File: config.mk
export PLATFORM = asap7
export DESIGN_NAME = wave_dds_gen
export DESIGN_NICKNAME = d
export VERILOG_FILES = /design/src/rtl/wave_dds_pkg.sv /design/src/rtl/wave_sine_lut.sv /design/src/rtl/wave_dds_gen.sv
export SDC_FILE = /design/constraint.sdc
export NUM_CORES = 1
export LEC_CHECK = 0
export BUFFER_PORTS_ARGS = -buffer_cell BUFx2_ASAP7_75t_R
export CAP_MARGIN = 20
export CELL_PAD_IN_SITES_DETAIL_PLACEMENT = 2
export CELL_PAD_IN_SITES_GLOBAL_PLACEMENT = 2
export CORE_MARGIN = 1
export CORE_UTILIZATION = 47
export CORNER = WC
export CTS_BUF_LIST = BUFx8_ASAP7_75t_R
export DETAILED_ROUTE_END_ITERATION = 7
export GPL_TIMING_DRIVEN = 0
export PLACE_DENSITY = 0.91
export RECOVER_POWER = 50
export REMOVE_ABC_BUFFERS = 1
export SLEW_MARGIN = 5
export SYNTH_ARGS = -nofsm -noshare
export SYNTH_HDL_FRONTEND = slang
export SYNTH_SLANG_ARGS = --single-unit
export TNS_END_PERCENT = 1
File: constraint.sdc
# times in ps, capacitances in fF
create_clock -name clk -period 1090 [get_ports clk]
set_input_delay 109 -clock clk [delete_from_list [all_inputs] [get_ports clk]]
set_output_delay 109 -clock clk [all_outputs]
set_load 2 [all_outputs]
File: src/rtl/wave_dds_pkg.sv
// Shared mode encodings and waveform helpers for the wave_dds_gen DDS waveform generator.
package wave_dds_pkg;

  typedef enum logic [1:0] {
    MODE_SQUARE = 2'd0,
    MODE_SAW    = 2'd1,
    MODE_TRI    = 2'd2,
    MODE_SINE   = 2'd3
  } mode_e;

  localparam int unsigned TRI_FOLD_MAX_W = 32;

  // Triangle fold of a w-bit phase: doubles the rising half, inverts the doubled falling half.
  function automatic logic [TRI_FOLD_MAX_W-1:0] tri_fold(input logic [TRI_FOLD_MAX_W-1:0] p,
                                                         input int unsigned w);
    logic [TRI_FOLD_MAX_W-1:0] mask;
    logic [TRI_FOLD_MAX_W-1:0] dbl;
    mask = (32'h0000_0001 << w) - 32'h0000_0001;
    dbl  = (p << 1) & mask;
    return p[w-1] ? (~dbl & mask) : dbl;
  endfunction

endpackage

File: src/rtl/wave_sine_lut.sv
// Quarter-wave sine ROM with mirror/invert logic, offset-binary output.
// Only compiled when WAVE_DDS_SINE_EN is defined.
`ifdef WAVE_DDS_SINE_EN
module wave_sine_lut
  import wave_dds_pkg::*;
#(
  parameter int DAC_W = 8
) (
  input  logic [DAC_W-1:0] phase_i,
  output logic [DAC_W-1:0] sample_o
);
  localparam int Q   = 2 ** (DAC_W - 2);
  localparam int AMP = 2 ** (DAC_W - 1) - 1;
  localparam logic [DAC_W-1:0] MID   = {1'b1, {(DAC_W-1){1'b0}}};
  localparam logic [DAC_W-1:0] AMP_V = {1'b0, {(DAC_W-1){1'b1}}};

  function automatic logic [DAC_W-2:0] rom_entry(input int i);
    real x;
    x = real'(AMP) * $sin(3.14159265358979 * real'(i) / real'(2 * Q));
    return (DAC_W-1)'($rtoi(x + 0.5));
  endfunction

  logic [DAC_W-2:0] rom_s [Q];
  logic [1:0]       quad_s;
  logic [DAC_W-3:0] idx_s;
  logic [DAC_W-3:0] idx_mirror_s;
  logic [DAC_W-1:0] mag_s;

  for (genvar gi = 0; gi < Q; gi++) begin : g_rom
    localparam logic [DAC_W-2:0] ENTRY = rom_entry(gi);
    assign rom_s[gi] = ENTRY;
  end

  assign quad_s       = phase_i[DAC_W-1 -: 2];
  assign idx_s        = phase_i[DAC_W-3:0];
  assign idx_mirror_s = ~idx_s + {{(DAC_W-3){1'b0}}, 1'b1};

  // Second/fourth quadrants read the table backwards; their index 0 is the +/- peak.
  always_comb begin
    mag_s = {DAC_W{1'b0}};
    if (!quad_s[0]) begin
      mag_s = {1'b0, rom_s[idx_s]};
    end else if (idx_s == {(DAC_W-2){1'b0}}) begin
      mag_s = quad_s[1] ? MID : AMP_V;
    end else begin
      mag_s = {1'b0, rom_s[idx_mirror_s]};
    end
    if (quad_s[1]) begin
      sample_o = MID - mag_s;
    end else begin
      sample_o = MID + mag_s;
    end
  end

endmodule
`endif

File: src/rtl/wave_dds_gen.sv
// Multi-mode DDS waveform generator (square/saw/triangle, sine when WAVE_DDS_SINE_EN is defined).
// Configuration is double-buffered and only takes effect at a period wrap or while en is low.
module wave_dds_gen
  import wave_dds_pkg::*;
#(
  parameter int DAC_W   = 8,
  parameter int PHASE_W = 16,
  parameter int DUTY_W  = 8
) (
  input  logic               clk,
  input  logic               rst_n,
  input  logic               en,
  input  logic               cfg_load,
  input  logic [1:0]         mode,
  input  logic [PHASE_W-1:0] freq_word,
  input  logic [DUTY_W-1:0]  duty,
  output logic [DAC_W-1:0]   dac_out,
  output logic               wrap_pulse
);

  typedef struct packed {
    mode_e              mode;
    logic [PHASE_W-1:0] freq_word;
    logic [DUTY_W-1:0]  duty;
  } cfg_t;

  localparam logic [DAC_W-1:0] MIDSCALE = {1'b1, {(DAC_W-1){1'b0}}};
  localparam cfg_t CFG_RESET = '{mode:      MODE_SQUARE,
                                 freq_word: {PHASE_W{1'b0}},
                                 duty:      {1'b1, {(DUTY_W-1){1'b0}}}};

  cfg_t               shadow_q, shadow_d;
  cfg_t               active_q, active_d;
  logic               pend_q, pend_d;
  logic [PHASE_W-1:0] acc_q, acc_d;
  logic               carry_q, carry_d;
  logic [DAC_W-1:0]   dac_q, dac_d;
  logic               wrap_q, wrap_d;
  logic [PHASE_W:0]   sum_s;
  logic [DAC_W-1:0]   p_s;
  logic [DUTY_W-1:0]  d_s;
  logic [DAC_W-1:0]   wave_s;
  logic [DAC_W-1:0]   sine_s;

  assign p_s = acc_q[PHASE_W-1 -: DAC_W];
  assign d_s = acc_q[PHASE_W-1 -: DUTY_W];

`ifdef WAVE_DDS_SINE_EN
  wave_sine_lut #(.DAC_W(DAC_W)) u_sine (
    .phase_i  (p_s),
    .sample_o (sine_s)
  );
`else
  assign sine_s = MIDSCALE;
`endif

  // Mode mux: turns the current phase into a sample under the active configuration.
  always_comb begin
    wave_s = {DAC_W{1'b0}};
    case (active_q.mode)
      MODE_SQUARE: begin
        if (d_s < active_q.duty) begin
          wave_s = {DAC_W{1'b1}};
        end else begin
          wave_s = {DAC_W{1'b0}};
        end
      end
      MODE_SAW:  wave_s = p_s;
      MODE_TRI:  wave_s = DAC_W'(tri_fold(32'(p_s), DAC_W));
      MODE_SINE: wave_s = sine_s;
      default:   wave_s = {DAC_W{1'b0}};
    endcase
  end

  // Next state: accumulator, delayed wrap flag, output sample and config double-buffer.
  always_comb begin
    sum_s    = {1'b0, acc_q} + {1'b0, active_q.freq_word};
    acc_d    = acc_q;
    carry_d  = carry_q;
    dac_d    = dac_q;
    wrap_d   = 1'b0;
    shadow_d = shadow_q;
    active_d = active_q;
    pend_d   = pend_q;
    if (en) begin
      acc_d   = sum_s[PHASE_W-1:0];
      carry_d = sum_s[PHASE_W];
      dac_d   = wave_s;
      wrap_d  = carry_q;
    end else begin
      wrap_d  = 1'b0;
    end
    // A wrap swaps in the old shadow before a same-cycle load overwrites it.
    if (pend_q && (!en || sum_s[PHASE_W])) begin
      active_d = shadow_q;
      pend_d   = 1'b0;
    end else begin
      active_d = active_q;
    end
    if (cfg_load) begin
      shadow_d = '{mode: mode_e'(mode), freq_word: freq_word, duty: duty};
      pend_d   = 1'b1;
    end else begin
      shadow_d = shadow_q;
    end
  end

  // State registers with asynchronous reset to the default configuration.
  always_ff @(posedge clk or negedge rst_n) begin
    if (!rst_n) begin
      shadow_q <= CFG_RESET;
      active_q <= CFG_RESET;
      pend_q   <= 1'b0;
      acc_q    <= {PHASE_W{1'b0}};
      carry_q  <= 1'b0;
      dac_q    <= {DAC_W{1'b0}};
      wrap_q   <= 1'b0;
    end else begin
      shadow_q <= shadow_d;
      active_q <= active_d;
      pend_q   <= pend_d;
      acc_q    <= acc_d;
      carry_q  <= carry_d;
      dac_q    <= dac_d;
      wrap_q   <= wrap_d;
    end
  end

  assign dac_out    = dac_q;
  assign wrap_pulse = wrap_q;

endmodule
==> qor.log, run 1 <==
INFO  status         run_status=complete, no violations
INFO  power          finalPower=0.000478W
INFO  synthesis      synth_cells=426
INFO  drt            vias_per_cell=6.53
INFO  synthesis      post-synth-top-area-cell=DFFASRHQNx1
INFO  global_routing grt_pass1_vias=4228
INFO  clock_network  cts.sink_count=79
INFO  synthesis      post_synth_main_area_contributors=DFFASRHQNx1, AOI22x1, XNOR2x2
INFO  worst_setup_path number_of_cells_on_the_worst_reg_to_reg_path=12
INFO  clock_network  clkTransAtPathRegs=24ps
INFO  worst_setup_path timing.critical_path.to_type=flip-flop
INFO  layout         antenna_diodes=0
INFO  layout         area.growth.synth_to_final=13.0%
INFO  clock_network  number_of_buffers_created_by_cts=9
INFO  drt            antenna_left=0
INFO  power          cellInternalPower=0.000297W
INFO  drt            post-route-drc-count=0
INFO  synthesis      synth_comb_area_leader=compound AO/OA/AOI/OAI gates
INFO  clock_network  clk_latency_worst_skew_pair=77ps
INFO  power          seqPwrFrac=30.6%
INFO  timing         period_share=63.9%
INFO  worst_setup_path worstPathRequired=1152ps
INFO  drt            initialDrtViolationCount=103
INFO  worst_setup_path crit-reg2reg-capture=active_q[13]$_DFFE_PN0P_
INFO  clock_network  tritoncts=built
INFO  place          portBuffers=38
INFO  global_routing grt_usage=8.50%
INFO  clock_network  post_cts_resize_count=0
INFO  layout         design.final.nets=561
INFO  power          power_density=6220mW/mm²
INFO  synthesis      synthAdderAreaFrac=3.58%
INFO  die            io_pins=39
INFO  worst_setup_path cp_data_arrival_time=758ps
INFO  synthesis      dominantRegCellSynth=DFFASRHQNx1
INFO  place          place_congestion=0.542
INFO  place          hpwl=922µm
INFO  hold_path      worstHoldPathType=in -> async
INFO  timing         timing.final.max_slew_violations=0
INFO  timing         maximum_clock_rate=1440MHz
INFO  power          power.ir.vdd_worst=0.00138V
INFO  global_routing grt_max_degree=39
INFO  power          share_comb_of_total_power=58.9%
INFO  flow_run       maxCapViolCount=0
INFO  timing         final.min_clock_period=696ps
INFO  die            die_width=14.0µm
INFO  layout         mostFrequentLayoutCells=DFFASRHQNx1, TIEHIx1, AND2x2
INFO  global_routing wire_length_of_the_first_global_routing_pass=2110µm
INFO  synthesis      yosysUniqueCellTypes=36
INFO  timing         timing.final.setup_violations=0
INFO  die            fp.dieArea=197µm²
INFO  clock_network  ctsHtreeMaxLevel=3
INFO  power          static-leakage-power=650nW
INFO  synthesis      share_of_synthesized_cell_area_in_and_or_nand_and_nor_gates=15.0%
INFO  layout         layout.filler_cells=914
INFO  synthesis      avgSynthCellArea=0.160µm²
INFO  timing         holdWs=44.2ps
INFO  synthesis      synthArstFlopShare=100%
INFO  timing         finalHoldViolCount=0
INFO  worst_setup_path critical_path.max_fanout=8
INFO  drt            detailedRoute.firstPassIterationCount=3
INFO  layout         drive_above_1_share=41.1%
INFO  power          netSwitchingFraction=37.8%
INFO  die            floorplan.die.height=14.0µm
INFO  timing         worst_pin_slew=280ps
INFO  global_routing overflow=0
INFO  layout         post_layout_nonfiller_instances=623
INFO  power          power.net_switching=0.000181W
INFO  worst_setup_path rr_startpoint=active_q[8]$_DFFE_PN0P_
INFO  clock_network  cts_buffer_depth=2
INFO  synthesis      syn-cell-area=68.0µm²
INFO  timing         slew-limit-headroom=12.4%
INFO  drt            sum_of_routed_wire_length_over_all_layers=1270µm
INFO  power          power.clock.fraction=10.5%
INFO  synthesis      yosysWarningCount=1
INFO  timing         rsz0062_at_grt=false
INFO  synthesis      ys_seq_area_share=44.0%
INFO  drt            routedWlPerCell=2.04µm
INFO  clock_network  hold_buffer_count_at_cts=0
INFO  clock_network  cts_root_buffer=BUFx8
INFO  clock_network  cts.repair_timing.setup_buffer_count=0
INFO  die            floorplan.initialDensity=47.8%
INFO  worst_setup_path setup.worst_path.start_class=flip-flop
INFO  worst_setup_path crit_path_category=reg -> reg
INFO  timing         fin_skew=4.29ps
INFO  synthesis      share_of_the_synthesized_area_in_compound_gates_ao_oa_aoi_oai=20.4%
INFO  drt            vias=4066
INFO  timing         tns=0ps
INFO  die            core_area=142µm²
INFO  synthesis      yosys.area.top_type_share=44.0%
INFO  layout         final_core_util=54.0%
INFO  die            placement_rows=44
INFO  worst_setup_path worst-r2r-setup-slack=394ps
INFO  place          place_inst=607
INFO  synthesis      synth_xor_area_share=10.8%
INFO  worst_setup_path timing.critical_path.from=active_q[8]$_DFFE_PN0P_
INFO  synthesis      register_bit_total_from_synthesis=79
## metrics by stage
step	cell area [µm²]	setup slack (ps)
final	76.9	394
after global routing	76.9	367
after CTS	77.4	391
after detailed placement	75.2	395
after global placement	73.8	312
after floorplan	68.5	378
## power groups by stage
stage	Clock, W	Sequential, W	Combinational (W)
floorplan	0	0.000140	0.000247
global placement	0	0.000146	0.000270
detailed placement	0	0.000148	0.000281
CTS	0.0000510	0.000147	0.000284
global route	0.0000533	0.000150	0.000295
finish	0.0000500	0.000146	0.000282
## layer usage
metal	global-route usage [%]	vias to the layer above	routed length [µm]	share of wire, %
M1	-	1564	-	-
M2	18.5	2352	503	40
M3	18.0	124	674	53
M4	2.24	26	61	4.8
M5	2.55	0	33	2.6
M6	0	0	0	0
M7	0	-	0	0
## kinds of logic (layout without fill, tap and decap cells)
family / after synthesis / after routing
AND/OR/NAND/NOR: 114 / 114
AO/OA/AOI/OAI: 112 / 112
flip-flops: 79 / 79
buffers and inverters: 56 / 87
XOR/XNOR: 46 / 46
adder cells (fa/ha/maj): 18 / 18
other: 1 / 79
## critical path, stage by stage (launching register included)
cell and delay [ps]:
DFFASRHQNx1 118, NOR2x1 33, FAx1 45, MAJx2 58
OA211x2 61, OR3x1 49, OA211x2 60, AND3x2 39
AOI21x1 62, BUFx6f 56, BUFx6f 36, BUFx6f 35
AOI22x1 19
## layout make-up
cell class / count / area (µm²) / share of cell area, %
Sequential cell: 79 / 29.9 / 39.0
Tie cell: 79 / 3.46 / 4.49
Inverter: 27 / 1.18 / 1.54
Clock inverter: 6 / 0.423 / 0.550
Timing Repair Buffer: 44 / 3.69 / 4.80
Tap cell: 88 / 2.57 / 3.34
Clock buffer: 10 / 1.75 / 2.28
Multi-Input combinational cell: 290 / 33.9 / 44.1
## synthesized netlist by cell type, types with 2 or more instances
master,n
DFFASRHQNx1,79
AO21x1,32
BUFx6f,3
AOI21x1,3
MAJx2,17
OA211x2,8
BUFx12f,3
OA21x2,14
AO211x2,2
OR4x1,3
BUFx2,17
INVx1,27
BUFx3,6
AND2x2,43
XNOR2x2,27
NOR2x1,30
AND3x1,2
OA22x2,10
OR2x2,15
AOI22x1,35
NAND2x1,13
XOR2x2,19
OR3x1,5
## state kept, by name (all words and copies together) (netlist names)
signal      count
active_q       26
shadow_q       26
acc_q          16
dac_out         8
carry_q         1
pend_q          1
wrap_pulse      1
## worst max-delay path by stage
stage	to	depth (start not counted)
6_report	active_q[13]$_DFFE_PN0P_	12
5_1_grt	active_q[13]$_DFFE_PN0P_	12
4_1_cts	active_q[13]$_DFFE_PN0P_	12
3_5_place_dp	active_q[11]$_DFFE_PN0P_	12
3_3_place_gp	carry_q$_DFFE_PN0P_	9
2_1_floorplan	carry_q$_DFFE_PN0P_	9
No activity file was read; power rests on OpenSTA's default activity.
==> run 2: changes to the inputs <==
--- a/config.mk
+++ b/config.mk
@@ -10,12 +10,12 @@
 export CELL_PAD_IN_SITES_DETAIL_PLACEMENT = 2
 export CELL_PAD_IN_SITES_GLOBAL_PLACEMENT = 2
 export CORE_MARGIN = 1
-export CORE_UTILIZATION = 47
+export CORE_UTILIZATION = 44
 export CORNER = WC
 export CTS_BUF_LIST = BUFx8_ASAP7_75t_R
 export DETAILED_ROUTE_END_ITERATION = 7
 export GPL_TIMING_DRIVEN = 0
-export PLACE_DENSITY = 0.91
+export PLACE_DENSITY = 0.87
 export RECOVER_POWER = 50
 export REMOVE_ABC_BUFFERS = 1
 export SLEW_MARGIN = 5
==> constraint.sdc (replaced) <==
# times in ps, capacitances in fF
create_clock -name clk -period 690 [get_ports clk]
set_input_delay 69 -clock clk [delete_from_list [all_inputs] [get_ports clk]]
set_output_delay 69 -clock clk [all_outputs]
set_load 2 [all_outputs]
==> run 2 against run 1 <==
Compared with the run above:
- fmax increased by 4.8%
- clock skew is 0.62 ps higher
- global-route usage is 1.1 points lower
- sequential share of layout area shrank 0.15 points
- die area up 5.8%
- non-clock buffer count increased by 2
- sequential cell count did not move
- via count is 1.5% higher
- critical path depth stayed put
- total power up 57%
- worst hold slack worse by 25 ps
- combinational power rose by 58%
- critical path type unchanged
- critical endpoint is now active_q[11]$_DFFE_PN0P_
==> qor.log, run 2 (synthesized netlist as in run 1, its figures left out) <==
INFO  place          place_congestion=0.529 [was 0.542]
INFO  timing         final.min_clock_period=664ps [was 696 ps]
INFO  power          power_density=9750mW/mm² [was 6220 mW/mm²]
INFO  global_routing wire_length_of_the_first_global_routing_pass=2010µm [was 2110 µm]
INFO  timing         timing.final.setup_violations=0 [unchanged]
INFO  layout         design.final.nets=564 [was 561]
INFO  layout         area.growth.synth_to_final=13.5% [was 13.0%]
INFO  place          portBuffers=38 [unchanged]
INFO  layout         layout_top_registers=active_q: 26 flops, shadow_q: 26 flops, acc_q: 16 flops [unchanged]
INFO  worst_setup_path setup.worst_path.start_class=flip-flop [unchanged]
INFO  timing         slew-limit-headroom=20.3% [was 12.4%]
INFO  clock_network  cts_root_buffer=BUFx8 [unchanged]
INFO  worst_setup_path worstPathRequired=731ps [was 1152 ps]
INFO  die            io_pins=39 [unchanged]
INFO  power          static-leakage-power=651nW [was 650 nW]
INFO  status         run_status=complete, no violations [unchanged]
INFO  timing         final_critical_path_setup_slack=26.0ps [was 394 ps]
INFO  die            floorplan.die.height=14.4µm [was 14.0 µm]
INFO  drt            m3WireLength=609µm [was 674 µm]
INFO  layout         layout.cell_area.non_filler=77.2µm² [was 76.9 µm²]
INFO  global_routing grt_pass1_vias=4174 [was 4228]
INFO  place          hpwl=880µm [was 922 µm]
INFO  drt            routedWlPerCell=1.94µm [was 2.04 µm]
INFO  clock_network  clkTransAtPathRegs=25ps [was 24 ps]
INFO  worst_setup_path critical_path.max_fanout=8 [unchanged]
INFO  worst_setup_path crit_path_category=reg -> reg [unchanged]
INFO  clock_network  ctsHtreeMaxLevel=3 [unchanged]
INFO  layout         layout.filler_cells=959 [was 914]
INFO  drt            m4_wirelength=59µm [was 61 µm]
INFO  drt            sum_of_routed_wire_length_over_all_layers=1220µm [was 1270 µm]
INFO  clock_network  tritoncts=built [unchanged]
INFO  timing         rsz0062_at_grt=false [unchanged]
INFO  timing         maximum_clock_rate=1510MHz [was 1440 MHz]
INFO  drt            post-route-drc-count=0 [unchanged]
INFO  die            core_area=150µm² [was 142 µm²]
INFO  drt            initialDrtViolationCount=105 [was 103]
INFO  timing         finalHoldViolCount=0 [unchanged]
INFO  layout         multi_input_comb_area=34.1µm² [was 33.9 µm²]
INFO  clock_network  cts_buffer_depth=2 [unchanged]
INFO  clock_network  cts.sink_count=79 [unchanged]
INFO  layout         ff_latch_area=29.9µm² [unchanged]
INFO  place          dpl_cell_area=75.3µm² [was 75.2 µm²]
INFO  die            placement_rows=45 [was 44]
INFO  global_routing grt_usage=7.41% [was 8.50%]
INFO  worst_setup_path cp_data_arrival_time=705ps [was 758 ps]
INFO  power          power.ir.vdd_worst=0.00223V [was 0.00138 V]
INFO  place          place_ws=-21.8ps [was 395 ps]
INFO  timing         timing.final.max_slew_violations=0 [unchanged]
INFO  drt            route.layer.m2.wl=504µm [was 503 µm]
INFO  drt            vias_per_cell=6.59 [was 6.53]
INFO  layout         drive_above_1_share=41.0% [was 41.1%]
INFO  layout         mostFrequentLayoutCells=DFFASRHQNx1, TIEHIx1, AND2x2 [unchanged]
INFO  flow_run       maxCapViolCount=0 [unchanged]
INFO  timing         worst_pin_slew=255ps [was 280 ps]
INFO  power          finalPower=0.000752W [was 0.000478 W]
INFO  global_routing overflow=0 [unchanged]
INFO  timing         period_share=96.2% [was 63.9%]
INFO  layout         antenna_diodes=0 [unchanged]
INFO  die            die_width=14.4µm [was 14.0 µm]
INFO  timing         holdWs=18.8ps [was 44.2 ps]
INFO  clock_network  clk_latency_worst_skew_pair=78ps [was 77 ps]
INFO  drt            detailedRoute.firstPassIterationCount=3 [unchanged]
INFO  timing         fin_skew=4.90ps [was 4.29 ps]
INFO  timing         tns=0ps [unchanged]
INFO  die            fp.dieArea=208µm² [was 197 µm²]
INFO  drt            antenna_left=0 [unchanged]
INFO  die            floorplan.initialDensity=45.3% [was 47.8%]
INFO  drt            vias=4129 [was 4066]
INFO  hold_path      worstHoldPathType=in -> reg [was in -> async]
INFO  global_routing grt_max_degree=35 [was 39]
INFO  worst_setup_path timing.critical_path.to_type=flip-flop [unchanged]
INFO  clock_network  number_of_buffers_created_by_cts=9 [unchanged]
[run 2: per-layer routing]
layer / GRT usage (%) / part of all wire [%]
M6: 0 / 0
M5: 3.12 / 3.5
M3: 15.0 / 50
M4: 1.96 / 4.8
M7: 0 / 0
M2: 16.3 / 41
[run 2: worst max-delay path: stages, from the launching register on]
cell and delay, ps:
DFFASRHQNx1 113, NOR2x1 36, FAx1 54, MAJx2 56, OA211x2 50, OR3x1 31
OA211x2 51, AND3x2 57, AOI21x1 28, BUFx6f 46, BUFx6f 36, BUFx4f 39
AOI22x1 24
[run 2: per-stage QoR]
step	instances	util (%)
6_report	627	51.4
2_1_floorplan	475	-
3_3_place_gp	603	49.2
5_1_grt	627	51.4
4_1_cts	626	51.6
3_5_place_dp	609	50.1
[run 2: final cells by class]
class	count	share of cell area, %
clock buffers	10	2.27
clock inverters	5	0.416
inverters	27	1.53
multi-input cells	291	44.2
flip-flops and latches	79	38.8
well taps	90	3.40
tie cells	79	4.48
repair buffers	46	4.93
[run 2: final timing paths]
kind,startpoint,to,slack (ps),cells after the start
worst max-delay path,active_q[8]$_DFFE_PN0P_,active_q[11]$_DFFE_PN0P_,26,12
worst min-delay path,freq_word[4],shadow_q[12]$_DFFE_PN0P_,19,2
worst max register to register,active_q[8]$_DFFE_PN0P_,active_q[11]$_DFFE_PN0P_,26,12
worst min register to register,dac_out[7]$_DFFE_PN0P_,dac_out[7]$_DFFE_PN0P_,83,1
max in group asynchronous,rst_n,active_q[24]$_DFFE_PN0P_,345,4
min in group asynchronous,rst_n,shadow_q[9]$_DFFE_PN0P_,24,2
[run 2: what timing repair did]
action,CTS,global route
gates cloned,0,1
endpoints found under the hold margin,13,0
gates resized for setup,0,0
setup buffers,1,0
setup endpoints to repair,7,26
hold buffers,1,0
[run 2: where the power goes]
part	internal, W	switching (W)	total (W)
clock	0.0000403	0.0000366	0.0000769
combinational	0.000262	0.000182	0.000445
sequential	0.000166	0.0000649	0.000231
==> run 3: changes to the inputs <==
--- a/config.mk
+++ b/config.mk
@@ -13,13 +13,15 @@
 export CORE_UTILIZATION = 44
 export CORNER = WC
 export CTS_BUF_LIST = BUFx8_ASAP7_75t_R
+export CTS_CLUSTER_DIAMETER = 40
 export DETAILED_ROUTE_END_ITERATION = 7
 export GPL_TIMING_DRIVEN = 0
 export PLACE_DENSITY = 0.87
 export RECOVER_POWER = 50
-export REMOVE_ABC_BUFFERS = 1
 export SLEW_MARGIN = 5
 export SYNTH_ARGS = -nofsm -noshare
 export SYNTH_HDL_FRONTEND = slang
+export SYNTH_HIERARCHICAL = 1
+export SYNTH_MINIMUM_KEEP_SIZE = 0
 export SYNTH_SLANG_ARGS = --single-unit
 export TNS_END_PERCENT = 1
==> run 3 against run 2 <==
Compared with the run above:
- wire length up 9.5%
- fmax grew 4.6%
- sequential power is 8% lower
- largest cell class unchanged
==> qor.log, run 3 <==
INFO  layout         multi_input_comb_area=33.9µm² [was 34.1 µm²]
INFO  flow_run       maxCapViolCount=0 [unchanged]
INFO  drt            detailedRoute.firstPassIterationCount=3 [unchanged]
INFO  place          place_congestion=0.518 [was 0.529]
INFO  clock_network  post_cts_resize_count=0 [unchanged]
INFO  clock_network  cts.sink_count=79 [unchanged]
INFO  place          portBuffers=37 [was 38]
INFO  hold_path      worstHoldPathType=in -> async [was in -> reg]
INFO  layout         final_core_util=52.5% [was 51.4%]
INFO  worst_setup_path worst-r2r-setup-slack=55ps [was 26 ps]
INFO  synthesis      register_bit_total_from_synthesis=79 [unchanged]
INFO  layout         drive_above_1_share=43.4% [was 41.0%]
INFO  clock_network  clk_latency_worst_skew_pair=77ps [was 78 ps]
INFO  worst_setup_path crit-reg2reg-capture=active_q[24]$_DFFE_PN0P_ [was active_q[11]$_DFFE_PN0P_]
INFO  layout         area.growth.synth_to_final=16.1% [was 13.5%]
INFO  global_routing grt_pass1_vias=4256 [was 4174]
INFO  drt            vias_per_cell=6.48 [was 6.59]
INFO  synthesis      share_of_synthesized_cell_area_in_and_or_nand_and_nor_gates=15.0% [unchanged]
INFO  layout         layout.filler_cells=972 [was 959]
INFO  timing         rsz0062_at_grt=false [unchanged]
INFO  layout         mostFrequentLayoutCells=DFFASRHQNx1, TIEHIx1, BUFx2 [was DFFASRHQNx1, TIEHIx1, AND2x2]
INFO  worst_setup_path timing.critical_path.to_type=flip-flop [unchanged]
INFO  drt            routedWlPerCell=2.06µm [was 1.94 µm]
INFO  worst_setup_path critical_path.max_fanout=10 [was 8]
INFO  clock_network  tritoncts=built [unchanged]
INFO  timing         timing.final.setup_violations=0 [unchanged]
INFO  power          power.ir.vdd_worst=0.00234V [was 0.00223 V]
INFO  place          place_ws=59.4ps [was -21.8 ps]
INFO  die            floorplan.initialDensity=45.3% [unchanged]
INFO  timing         tns=0ps [unchanged]
INFO  synthesis      synthArstFlopShare=100% [unchanged]
INFO  clock_network  cts.repair_timing.setup_buffer_count=0 [was 1]
INFO  timing         finalHoldViolCount=0 [unchanged]
INFO  layout         design.final.nets=585 [was 564]
INFO  synthesis      post-synth-top-count-cell=DFFASRHQNx1 [unchanged]
INFO  synthesis      yosysUniqueCellTypes=36 [unchanged]
INFO  clock_network  hold_buffer_count_at_cts=0 [was 1]
INFO  layout         ff_latch_area=29.9µm² [unchanged]
INFO  synthesis      share_of_the_synthesized_area_in_compound_gates_ao_oa_aoi_oai=20.4% [unchanged]
INFO  synthesis      synth_cells=426 [unchanged]
INFO  die            fp.dieArea=208µm² [unchanged]
INFO  clock_network  cts_root_buffer=BUFx8 [unchanged]
INFO  synthesis      dominantRegCellSynth=DFFASRHQNx1 [unchanged]
INFO  timing         final.min_clock_period=635ps [was 664 ps]
INFO  power          power_density=9850mW/mm² [was 9750 mW/mm²]
INFO  synthesis      synthAdderAreaFrac=3.58% [unchanged]
INFO  synthesis      syn-cell-area=68.0µm² [unchanged]
INFO  clock_network  number_of_buffers_created_by_cts=9 [unchanged]
INFO  worst_setup_path timing.critical_path.from=active_q[8]$_DFFE_PN0P_ [unchanged]
INFO  global_routing grt_max_degree=33 [was 35]
INFO  power          static-leakage-power=681nW [was 651 nW]
INFO  layout         layout_top_registers=active_q: 26 flops, shadow_q: 26 flops, acc_q: 16 flops [unchanged]
INFO  synthesis      avgSynthCellArea=0.160µm² [unchanged]
INFO  synthesis      synth_xor_area_share=10.8% [unchanged]
INFO  drt            sum_of_routed_wire_length_over_all_layers=1330µm [was 1220 µm]
INFO  clock_network  clkTransAtPathRegs=24ps [was 25 ps]
INFO  timing         maximum_clock_rate=1580MHz [was 1510 MHz]
INFO  timing         slew-limit-headroom=30.5% [was 20.3%]
INFO  synthesis      post_synth_main_area_contributors=DFFASRHQNx1, AOI22x1, XNOR2x2 [unchanged]
INFO  timing         timing.final.max_slew_violations=0 [unchanged]
INFO  die            placement_rows=45 [unchanged]
INFO  status         run_status=complete, no violations [unchanged]
INFO  worst_setup_path worstPathRequired=732ps [was 731 ps]
INFO  drt            vias=4200 [was 4129]
INFO  clock_network  cts_buffer_depth=2 [unchanged]
INFO  timing         worst_pin_slew=222ps [was 255 ps]
INFO  worst_setup_path number_of_cells_on_the_worst_reg_to_reg_path=11 [was 12]
INFO  global_routing wire_length_of_the_first_global_routing_pass=2170µm [was 2010 µm]
INFO  die            io_pins=39 [unchanged]
INFO  timing         fin_skew=4.10ps [was 4.90 ps]
INFO  synthesis      yosys.area.top_type_share=44.0% [unchanged]
INFO  place          hpwl=1030µm [was 880 µm]
INFO  worst_setup_path rr_startpoint=active_q[8]$_DFFE_PN0P_ [unchanged]
INFO  power          finalPower=0.000778W [was 0.000752 W]
INFO  timing         period_share=92.0% [was 96.2%]
INFO  drt            post-route-drc-count=0 [unchanged]
INFO  global_routing overflow=0 [unchanged]
INFO  die            core_area=150µm² [unchanged]
INFO  layout         antenna_diodes=0 [unchanged]
INFO  drt            antenna_left=0 [unchanged]
INFO  synthesis      ys_seq_area_share=44.0% [unchanged]
INFO  timing         holdWs=18.7ps [was 18.8 ps]
INFO  synthesis      ys_top_cells_by_count=DFFASRHQNx1, AND2x2, AOI22x1 [unchanged]
INFO  worst_setup_path critical_path_end=active_q[24]$_DFFE_PN0P_ [was active_q[11]$_DFFE_PN0P_]
INFO  synthesis      yosysWarningCount=32 [was 1]
INFO  synthesis      synth_comb_area_leader=compound AO/OA/AOI/OAI gates [unchanged]
INFO  clock_network  ctsHtreeMaxLevel=3 [unchanged]
INFO  synthesis      post-synth-top-area-cell=DFFASRHQNx1 [unchanged]
INFO  worst_setup_path crit_path_category=reg -> reg [unchanged]
INFO  die            die_width=14.4µm [unchanged]
INFO  global_routing grt_usage=8.15% [was 7.41%]
INFO  drt            initialDrtViolationCount=73 [was 105]
INFO  timing         final_critical_path_setup_slack=55.4ps [was 26.0 ps]
INFO  worst_setup_path cp_data_arrival_time=677ps [was 705 ps]
INFO  die            floorplan.die.height=14.4µm [unchanged]
INFO  worst_setup_path setup.worst_path.start_class=flip-flop [unchanged]
-- run 3: cell count changes in the layout (fill, tap and decap cells not counted), sizes merged --
| cell | before | now |
|---|---|---|
| INV | 32 | 33 |
| BUF | 56 | 77 |
| AO211 | 3 | 2 |
-- run 3: layout make-up --
cell class	instances	share of cell area [%]
Timing Repair Buffer	39	3.60
Clock buffer	9	1.99
Buffer	29	3.79
Clock inverter	6	0.591
Inverter	27	1.50
Tap cell	90	3.32
Tie cell	79	4.38
Multi-Input combinational cell	290	42.9
Sequential cell	79	37.9
-- run 3: per-layer routing --
layer / up-vias / GRT usage [%] / wire length, µm
M7: - / 0 / 0
M6: 0 / 0 / 0
M5: 0 / 2.53 / 30
M4: 28 / 1.85 / 68
M3: 145 / 17.5 / 702
M2: 2416 / 17.7 / 532
M1: 1611 / - / -
-- run 3: where the power goes --
| group | leakage [nW] | switching, W | internal [W] | total, W |
|---|---|---|---|---|
| clock | 36.8 | 0.0000397 | 0.0000376 | 0.0000774 |
| sequential | 196 | 0.0000460 | 0.000166 | 0.000212 |
| combinational | 448 | 0.000208 | 0.000280 | 0.000489 |
-- run 3: cell families after synthesis --
group                      count (synthesis)
and+or+nand+nor                          114
AOI/OAI and AO/OA                        112
DFF                                       79
buffers and inverters                     56
xor gates and xnor gates                  46
adders and majority gates                 18
other                                      1
-- run 3: worst min path at each step --
| stage | end | slack (ps) | startpoint |
|---|---|---|---|
| after floorplan | active_q[7]$_DFFE_PN1P_ | 26 | rst_n |
| after global placement | active_q[7]$_DFFE_PN1P_ | 83 | active_q[7]$_DFFE_PN1P_ |
| after detailed placement | dac_out[4]$_DFFE_PN0P_ | 84 | dac_out[4]$_DFFE_PN0P_ |
| after CTS | shadow_q[12]$_DFFE_PN0P_ | 3 | rst_n |
| after global routing | shadow_q[19]$_DFFE_PN0P_ | 15 | freq_word[11] |
| final | shadow_q[12]$_DFFE_PN0P_ | 19 | rst_n |
-- run 3: metrics by stage --
step	cell area, µm²	instances
3_3_place_gp	76.8	631
3_5_place_dp	77.4	633
4_1_cts	79.5	648
5_1_grt	79.0	648
2_1_floorplan	71.4	504
6_report	79.0	648
-- run 3: worst max-delay path, cell delays in order, from the launching register on --
cell	delay (ps)
DFFASRHQNx1	119
NOR2x1	33
FAx1	45
MAJx2	57
OA211x2	59
OR3x1	49
OA211x2	62
AND3x2	40
AO211x2	42
BUFx12f	33
BUFx12f	33
AOI22x1	21
